`config.mk`:
```
export PLATFORM = ihp-sg13g2
export DESIGN_NAME = alu_seq
export DESIGN_NICKNAME = d
export VERILOG_FILES = /design/src/rtl/alu_pkg.sv /design/src/rtl/alu_mul_iter.sv /design/src/rtl/alu_seq.sv
export SDC_FILE = /design/constraint.sdc
export NUM_CORES = 1
export LEC_CHECK = 0
export ABC_CLOCK_PERIOD_IN_PS = 7490
export BUFFER_PORTS_ARGS = -buffer_cell sg13g2_buf_4
export CAP_MARGIN = 20
export CELL_PAD_IN_SITES_DETAIL_PLACEMENT = 1
export CELL_PAD_IN_SITES_GLOBAL_PLACEMENT = 2
export CORE_MARGIN = 25
export CORE_UTILIZATION = 41
export DETAILED_ROUTE_END_ITERATION = 7
export PLACE_DENSITY_LB_ADDON = 0.1
export SLEW_MARGIN = 20
export SYNTH_ARGS = -nofsm -noshare
export SYNTH_HDL_FRONTEND = slang
export SYNTH_SLANG_ARGS = --single-unit
```
`constraint.sdc`:
```
create_clock -name clk -period 7.49 [get_ports clk]
set_input_delay 0.749 -clock clk [delete_from_list [all_inputs] [get_ports clk]]
set_output_delay 0.749 -clock clk [all_outputs]
set_load 0.02 [all_outputs]
```
`src/rtl/alu_pkg.sv`:
```
// Shared definitions for the sequential ALU: opcode constants and FSM state encoding.
package alu_pkg;

    localparam int unsigned OPW = 3;

    localparam logic [OPW-1:0] ALU_ADD = 3'd0;
    localparam logic [OPW-1:0] ALU_SUB = 3'd1;
    localparam logic [OPW-1:0] ALU_AND = 3'd2;
    localparam logic [OPW-1:0] ALU_OR  = 3'd3;
    localparam logic [OPW-1:0] ALU_XOR = 3'd4;
    localparam logic [OPW-1:0] ALU_SLT = 3'd5;
    localparam logic [OPW-1:0] ALU_SLL = 3'd6;
    localparam logic [OPW-1:0] ALU_MUL = 3'd7;

    typedef enum logic [1:0] {
        ST_IDLE = 2'd0,
        ST_BUSY = 2'd1,
        ST_DONE = 2'd2
    } alu_state_e;

endpackage

```
`src/rtl/alu_mul_iter.sv`:
```
// Iterative shift-add unsigned multiplier, one partial product per cycle.
//   clk, rst    : clock, synchronous active-high reset
//   start       : latch a/b and begin a WIDTH-step multiply
//   a, b        : operands (sampled on start)
//   done        : current cycle performs the final step
//   prod_lo     : low WIDTH bits of the product after this cycle's step
//   prod_hi_nz  : upper WIDTH bits of that product are nonzero
module alu_mul_iter #(
    parameter int unsigned WIDTH = 32
) (
    input  logic             clk,
    input  logic             rst,
    input  logic             start,
    input  logic [WIDTH-1:0] a,
    input  logic [WIDTH-1:0] b,
    output logic             done,
    output logic [WIDTH-1:0] prod_lo,
    output logic             prod_hi_nz
);

    localparam int unsigned CW = $clog2(WIDTH) + 1;

    logic [CW-1:0]        cnt_q;
    logic [WIDTH-1:0]     mcand_q;
    logic [2*WIDTH-1:0]   acc_q;
    logic [2*WIDTH-1:0]   acc_d;
    logic [WIDTH:0]       psum;

    // Multiplier bits live in the low half and are consumed LSB-first; the
    // partial sum enters the high half and everything shifts right once.
    always_comb begin
        psum  = {1'b0, acc_q[2*WIDTH-1:WIDTH]} + (acc_q[0] ? {1'b0, mcand_q} : '0);
        acc_d = {psum, acc_q[WIDTH-1:1]};
    end

    // The product is presented from acc_d so the top can register it on the
    // same edge that retires the last step.
    assign done       = (cnt_q == CW'(1));
    assign prod_lo    = acc_d[WIDTH-1:0];
    assign prod_hi_nz = |acc_d[2*WIDTH-1:WIDTH];

    always_ff @(posedge clk) begin
        if (rst) begin
            cnt_q   <= '0;
            mcand_q <= '0;
            acc_q   <= '0;
        end else if (start) begin
            cnt_q   <= CW'(WIDTH);
            mcand_q <= a;
            acc_q   <= {{WIDTH{1'b0}}, b};
        end else if (cnt_q != '0) begin
            acc_q   <= acc_d;
            cnt_q   <= cnt_q - CW'(1);
        end
    end

endmodule

```
`src/rtl/alu_seq.sv`:
```
// Handshaked ALU with registered result/flags and an iterative multiply.
//   clk, rst          : clock, synchronous active-high reset
//   in_valid/in_ready : operation handshake (in_ready depends only on state and out_ready)
//   a, b, control     : operands and opcode, sampled at the accepting edge
//   out_valid/out_ready : result handshake
//   dout, cout, zero, ovf : registered result and flags, stable while out_valid
module alu_seq
    import alu_pkg::*;
#(
    parameter int unsigned WIDTH = 32
) (
    input  logic             clk,
    input  logic             rst,
    input  logic             in_valid,
    output logic             in_ready,
    input  logic [WIDTH-1:0] a,
    input  logic [WIDTH-1:0] b,
    input  logic [2:0]       control,
    output logic             out_valid,
    input  logic             out_ready,
    output logic [WIDTH-1:0] dout,
    output logic             cout,
    output logic             zero,
    output logic             ovf
);

    localparam int unsigned W1  = WIDTH + 1;
    localparam int unsigned SHW = $clog2(WIDTH);
    localparam int unsigned MSB = WIDTH - 1;

    alu_state_e       state_q, state_d;
    logic             accept;
    logic             is_mul;
    logic             load_op;
    logic             load_mul;
    logic             mul_done;
    logic [WIDTH-1:0] mul_lo;
    logic             mul_hi_nz;

    logic [WIDTH-1:0] res;
    logic             res_c;
    logic             res_v;
    logic [W1-1:0]    add_sum;
    logic [W1-1:0]    sub_sum;
    logic [W1-1:0]    shext;
    logic [SHW-1:0]   sh;

    alu_mul_iter #(.WIDTH(WIDTH)) u_mul (
        .clk        (clk),
        .rst        (rst),
        .start      (accept && is_mul),
        .a          (a),
        .b          (b),
        .done       (mul_done),
        .prod_lo    (mul_lo),
        .prod_hi_nz (mul_hi_nz)
    );

    // State register.
    always_ff @(posedge clk) begin
        if (rst) state_q <= ST_IDLE;
        else     state_q <= state_d;
    end

    // Next state and handshake; DONE may hand over to a new op on the same edge.
    always_comb begin
        state_d  = state_q;
        in_ready = 1'b0;
        accept   = 1'b0;
        is_mul   = (control == ALU_MUL);
        load_op  = 1'b0;
        load_mul = 1'b0;
        case (state_q)
            ST_IDLE: in_ready = 1'b1;
            ST_DONE: in_ready = out_ready;
            default: in_ready = 1'b0;
        endcase
        accept = in_valid && in_ready;
        case (state_q)
            ST_IDLE: begin
                if (accept) state_d = is_mul ? ST_BUSY : ST_DONE;
            end
            ST_BUSY: begin
                if (mul_done) begin
                    state_d  = ST_DONE;
                    load_mul = 1'b1;
                end
            end
            ST_DONE: begin
                if (out_ready) state_d = accept ? (is_mul ? ST_BUSY : ST_DONE) : ST_IDLE;
            end
            default: state_d = ST_IDLE;
        endcase
        load_op = accept && !is_mul;
    end

    assign sh = b[SHW-1:0];

    // Single-cycle datapath for every opcode except MUL.
    always_comb begin
        res     = '0;
        res_c   = 1'b0;
        res_v   = 1'b0;
        add_sum = {1'b0, a} + {1'b0, b};
        sub_sum = {1'b0, a} + {1'b0, ~b} + W1'(1);
        // Extra top bit catches the last bit shifted out; stays 0 for sh == 0.
        shext   = {1'b0, a} << sh;
        case (control)
            ALU_ADD: begin
                res   = add_sum[WIDTH-1:0];
                res_c = add_sum[WIDTH];
                res_v = (a[MSB] == b[MSB]) && (add_sum[MSB] != a[MSB]);
            end
            ALU_SUB: begin
                res   = sub_sum[WIDTH-1:0];
                res_c = sub_sum[WIDTH];
                res_v = (a[MSB] != b[MSB]) && (sub_sum[MSB] != a[MSB]);
            end
            ALU_AND: res = a & b;
            ALU_OR:  res = a | b;
            ALU_XOR: res = a ^ b;
            ALU_SLT: res = WIDTH'($signed(a) < $signed(b));
            ALU_SLL: begin
                res   = shext[WIDTH-1:0];
                res_c = shext[WIDTH];
            end
            default: ;
        endcase
    end

    // Result and flag registers; held untouched while the result waits.
    always_ff @(posedge clk) begin
        if (rst) begin
            dout <= '0;
            cout <= 1'b0;
            zero <= 1'b0;
            ovf  <= 1'b0;
        end else if (load_op) begin
            dout <= res;
            cout <= res_c;
            zero <= (res == '0);
            ovf  <= res_v;
        end else if (load_mul) begin
            dout <= mul_lo;
            cout <= mul_hi_nz;
            zero <= (mul_lo == '0);
            ovf  <= 1'b0;
        end
    end

    assign out_valid = (state_q == ST_DONE);

endmodule

```
==> results.txt <==
- The flow ran to the end, but the final reports show violations.
* Violations in the final reports: max-fanout violations
- GRT overflow: 0
- Leaving out fill and tap cells, the most frequent cells in the layout are 356 x sg13g2_nand2_1, 264 x sg13g2_a21oi_1, 257 x sg13g2_nor2_1.
- Final TNS setup: 0 ns
- The initial antenna violation count was 0.
- From bottom edge to top edge, the die measures 312 um.
* Routability-driven placement congestion ratio: 0.528
- Vias/cell: 6.76
- Once detail routing completed, the nets flagged for antenna violations numbered 0.
- Power spread over the standard cell area amounts to 95.8 mW/mm^2.
- Of the total synthesized cell area, the portion taken by XOR and XNOR cells is 5.68%.
* Cell area after synthesis: 0.0281 mm^2
* Startpoint of the most critical register-to-register path: u_mul.acc_q[32]$_SDFFE_PP0P_
- Internal power comes to 2.04 mW.
* Combinational fraction of design power: 29.1%
* Number of buffers on the longest clock path: 3
- In this run the worst setup path begins at a[1].
- Part of the total power dissipated in sequential elements: 39.1%
- After legalization and detailed placement, the total HPWL measured 75.2 mm.
- Counting every instance in the synthesized netlist gives 2441.
* Number of well-tap cells placed: 0
* Launch point of the worst hold path: u_mul.cnt_q[0]$_SDFFE_PP0P_
- Post-synthesis sequential element count: 139
- H-tree depth: 5
* Leakage: 2110 nW
* Combinational family with the most area after synthesis: simple AND/OR/NAND/NOR gates
- CP endpoint kind: register
- In this run the post-CTS setup repair buffer count came out at 0.
- The worst hold path belongs to the class reg -> reg.
- The first detailed-routing pass took 5 iterations.
* Worst Setup Slack, final: 3.52 ns
* Fraction of power spent switching nets: 31.9%
* Data arrival time of the critical path: 4.24 ns
- Initial Util: 41.9%
- The total area inside the core boundary comes to 0.0671 mm^2.
- Violation count after the first detailed-route iteration: 1311
- In this run the tool buffered the top-level ports with 107 buffer cells.
- Clock tree from TritonCTS: done
- Share of layout cells above drive strength 1: 6.25%
* Number of antenna diodes: 0
- Clock-pin slew was measured on the worst setup and hold paths at 0.02 ns.
- Fin crit share: 53.1%
- The later pin in the worst-skew pair is clocked with a latency of 0.40 ns.
* Most frequent cell on the critical path: sg13g2_o21ai_1
* Remaining routing DRC violations: 0
* Largest net degree at the start of global routing: 17
- The number of max-fanout violations in the final report was 1.
- Leading cell type in the layout, fill and taps excluded: sg13g2_nand2_1
- Tightest Pin Transition: 0.933 ns
- Tightest slew margin relative to the limit: 62.8%
- Count of cell types in the netlist: 35
- Boundary pin count: 108
- For this block, the via count after detailed routing is 17850.
- Setup violations remaining at the end of the flow were counted as 0.
* Largest delay contributor family on the critical path: compound AO/OA/AOI/OAI gates
- Number of pins exceeding their max-slew limit in the final report: 0
- Simple-gate portion of the synthesized area: 30.3%
- Clk root buf: sg13g2_buf_8
* Worst slack at placement: 3.21 ns
- Proportion of power drawn by the clock network: 31.7%
- Seq/Total Area, Yosys: 24.2%
- In this run the power spent charging and discharging nets is 0.954 mW.
- The critical path goes through buf_4 > buf_1 > nand2b_1 > a21oi_2 > a221oi_1 > o21ai_1 > a21oi_1 > nand3_1 > a22oi_1 > nor3_1 > o21ai_1 > a221oi_1 > a221oi_1 > o21ai_1 > nand2_1 > a21oi_1 > o21ai_1 > or2_1 > o21ai_1.
* Post-route design area: 0.0313 mm^2
- Count of instances resized after the clock tree is built: 0
- STA classifies the critical path startpoint as a primary input.
* Total routed wirelength: 91.4 mm
* Count of clock tree sinks: 139
* First-pass GRT wire length: 136 mm
* Min Tclk post-route: 3.97 ns
* Count of synthesis-stage warnings from yosys: 1
- IR analysis of the VDD net gives a maximum drop of 1.90 mV.
- Cts bufs inserted: 49
- Unrepaired setup endpoints after global routing: false
- Dividing the detail-routed wire length by the instance count gives 34.6 um.
- The largest single stage delay on the critical path is 0.56 ns.
- Across every metal layer, demand over resource in global routing totals 12.1%.
- Buffers plus inverters on the worst setup path: 2
- Multiplexer fraction of the synthesized cell area: 4.91%
- Along the worst path, the maximum fanout reaches 8.
- Area added between synthesis and finish: 11.2%
- X dimension of the die: 312 um
* Post-synthesis compound-gate area fraction: 24.6%
- The worst setup path is of the in -> reg kind.
- The die covers 0.0972 mm^2.
* Hold Fails Final Rpt: 0
- Max-cap violations in this run came to 0.
- The via count of the first global-routing pass was 17913.
* Std cell rows: 68
- The net count of the finished layout is 2703.
- Summing all placed instances gives a cell area of 0.0297 mm^2.
- Between clock sinks in the finished design, the worst skew comes to 0.0189 ns.
- Achievable Freq: 252 MHz
* Synthesized area per cell: 11.5 um^2
- The slowest stage of the critical path belongs to the cell sg13g2_a221oi_1.
* Final core utilization: 46.6%
- At the worst endpoint, the required time is 7.75 ns.
* Hold buffer count at cts: 0
## power by group through the flow
stage                     combinational (mW)  clock, mW  sequential (mW)
final                                  0.872      0.950             1.17
after CTS                              0.864      0.960             1.17
after global routing                   0.965       1.00             1.18
after detailed placement               0.859          0             1.18
after global placement                 0.838          0             1.18
after floorplan                        0.607          0             1.14
## Yosys cell counts, drive strengths merged
master  instances  area share, %
nor4           30            1.2
and3           12           0.54
nand3b         11           0.50
or4             6           0.31
nand3          67            2.2
and2           48            1.5
xnor2          70            3.6
dfrbpq        139             24
nand2         357            9.2
a21o           30            1.4
or2            32            1.0
a21oi         269            8.8
nand2b         52            1.7
or3             3           0.14
xor2           40            2.1
nor3           80            2.6
inv            80            1.5
o21ai         246            7.9
and4            3           0.15
tiehi           1          0.026
a221oi         59            3.0
nor2b          52            1.7
nor2          257            6.6
nand4          23           0.89
a22oi          89            3.4
buf           309            8.7
mux2           76            4.9
## cells by family (layout without fill, tap and decap cells)
logic type,count (synthesis),after routing
other,1,139
AND/OR/NAND/NOR,1033,1033
buffers and inverters,389,451
flip-flops,139,139
multiplexers,76,76
XOR/XNOR,110,110
AO/OA/AOI/OAI,693,693
## registers in the layout, indices dropped and copies added (netlist names)
signal and cells:
dout 32, ovf 1, state_q 2, cout 1, u_mul.cnt_q 6, u_mul.mcand_q 32
zero 1, u_mul.acc_q 64
## metal layers
layer,wire [um],vias up,global-route usage [%]
Metal1,-,8664,-
Metal4,5530,5,0.954
Metal3,39000,594,18.3
Metal5,43,-,0
Metal2,46800,8587,30.4
## layout make-up
cell class | instances | area, um^2
flip-flops and latches | 139 | 6810
inverters | 80 | 435
tie cells | 139 | 1010
clock inverters | 11 | 59.9
clock buffers | 49 | 1500
multi-input cells | 1912 | 18400
fillers | 5133 | 35900
repair buffers | 311 | 3030
## per-stage QoR
stage | hold slack (ns) | std cells | power [mW]
floorplan | 0.264 | 2579 | 1.75
global placement | 0.286 | 2581 | 2.02
detailed placement | 0.296 | 2581 | 2.04
CTS | 0.304 | 2641 | 3.00
global route | 0.314 | 2641 | 3.15
finish | 0.297 | 2641 | 2.99
## final timing paths
check,to,slack [ns],cells past startpoint
setup / recovery,zero$_SDFFE_PP0P_,3.52,19
hold / removal,u_mul.cnt_q[0]$_SDFFE_PP0P_,0.30,1
setup reg to reg,cout$_SDFFE_PP0P_,3.87,17
hold reg to reg,u_mul.cnt_q[0]$_SDFFE_PP0P_,0.30,1
Power figures use the tool's default switching activity.
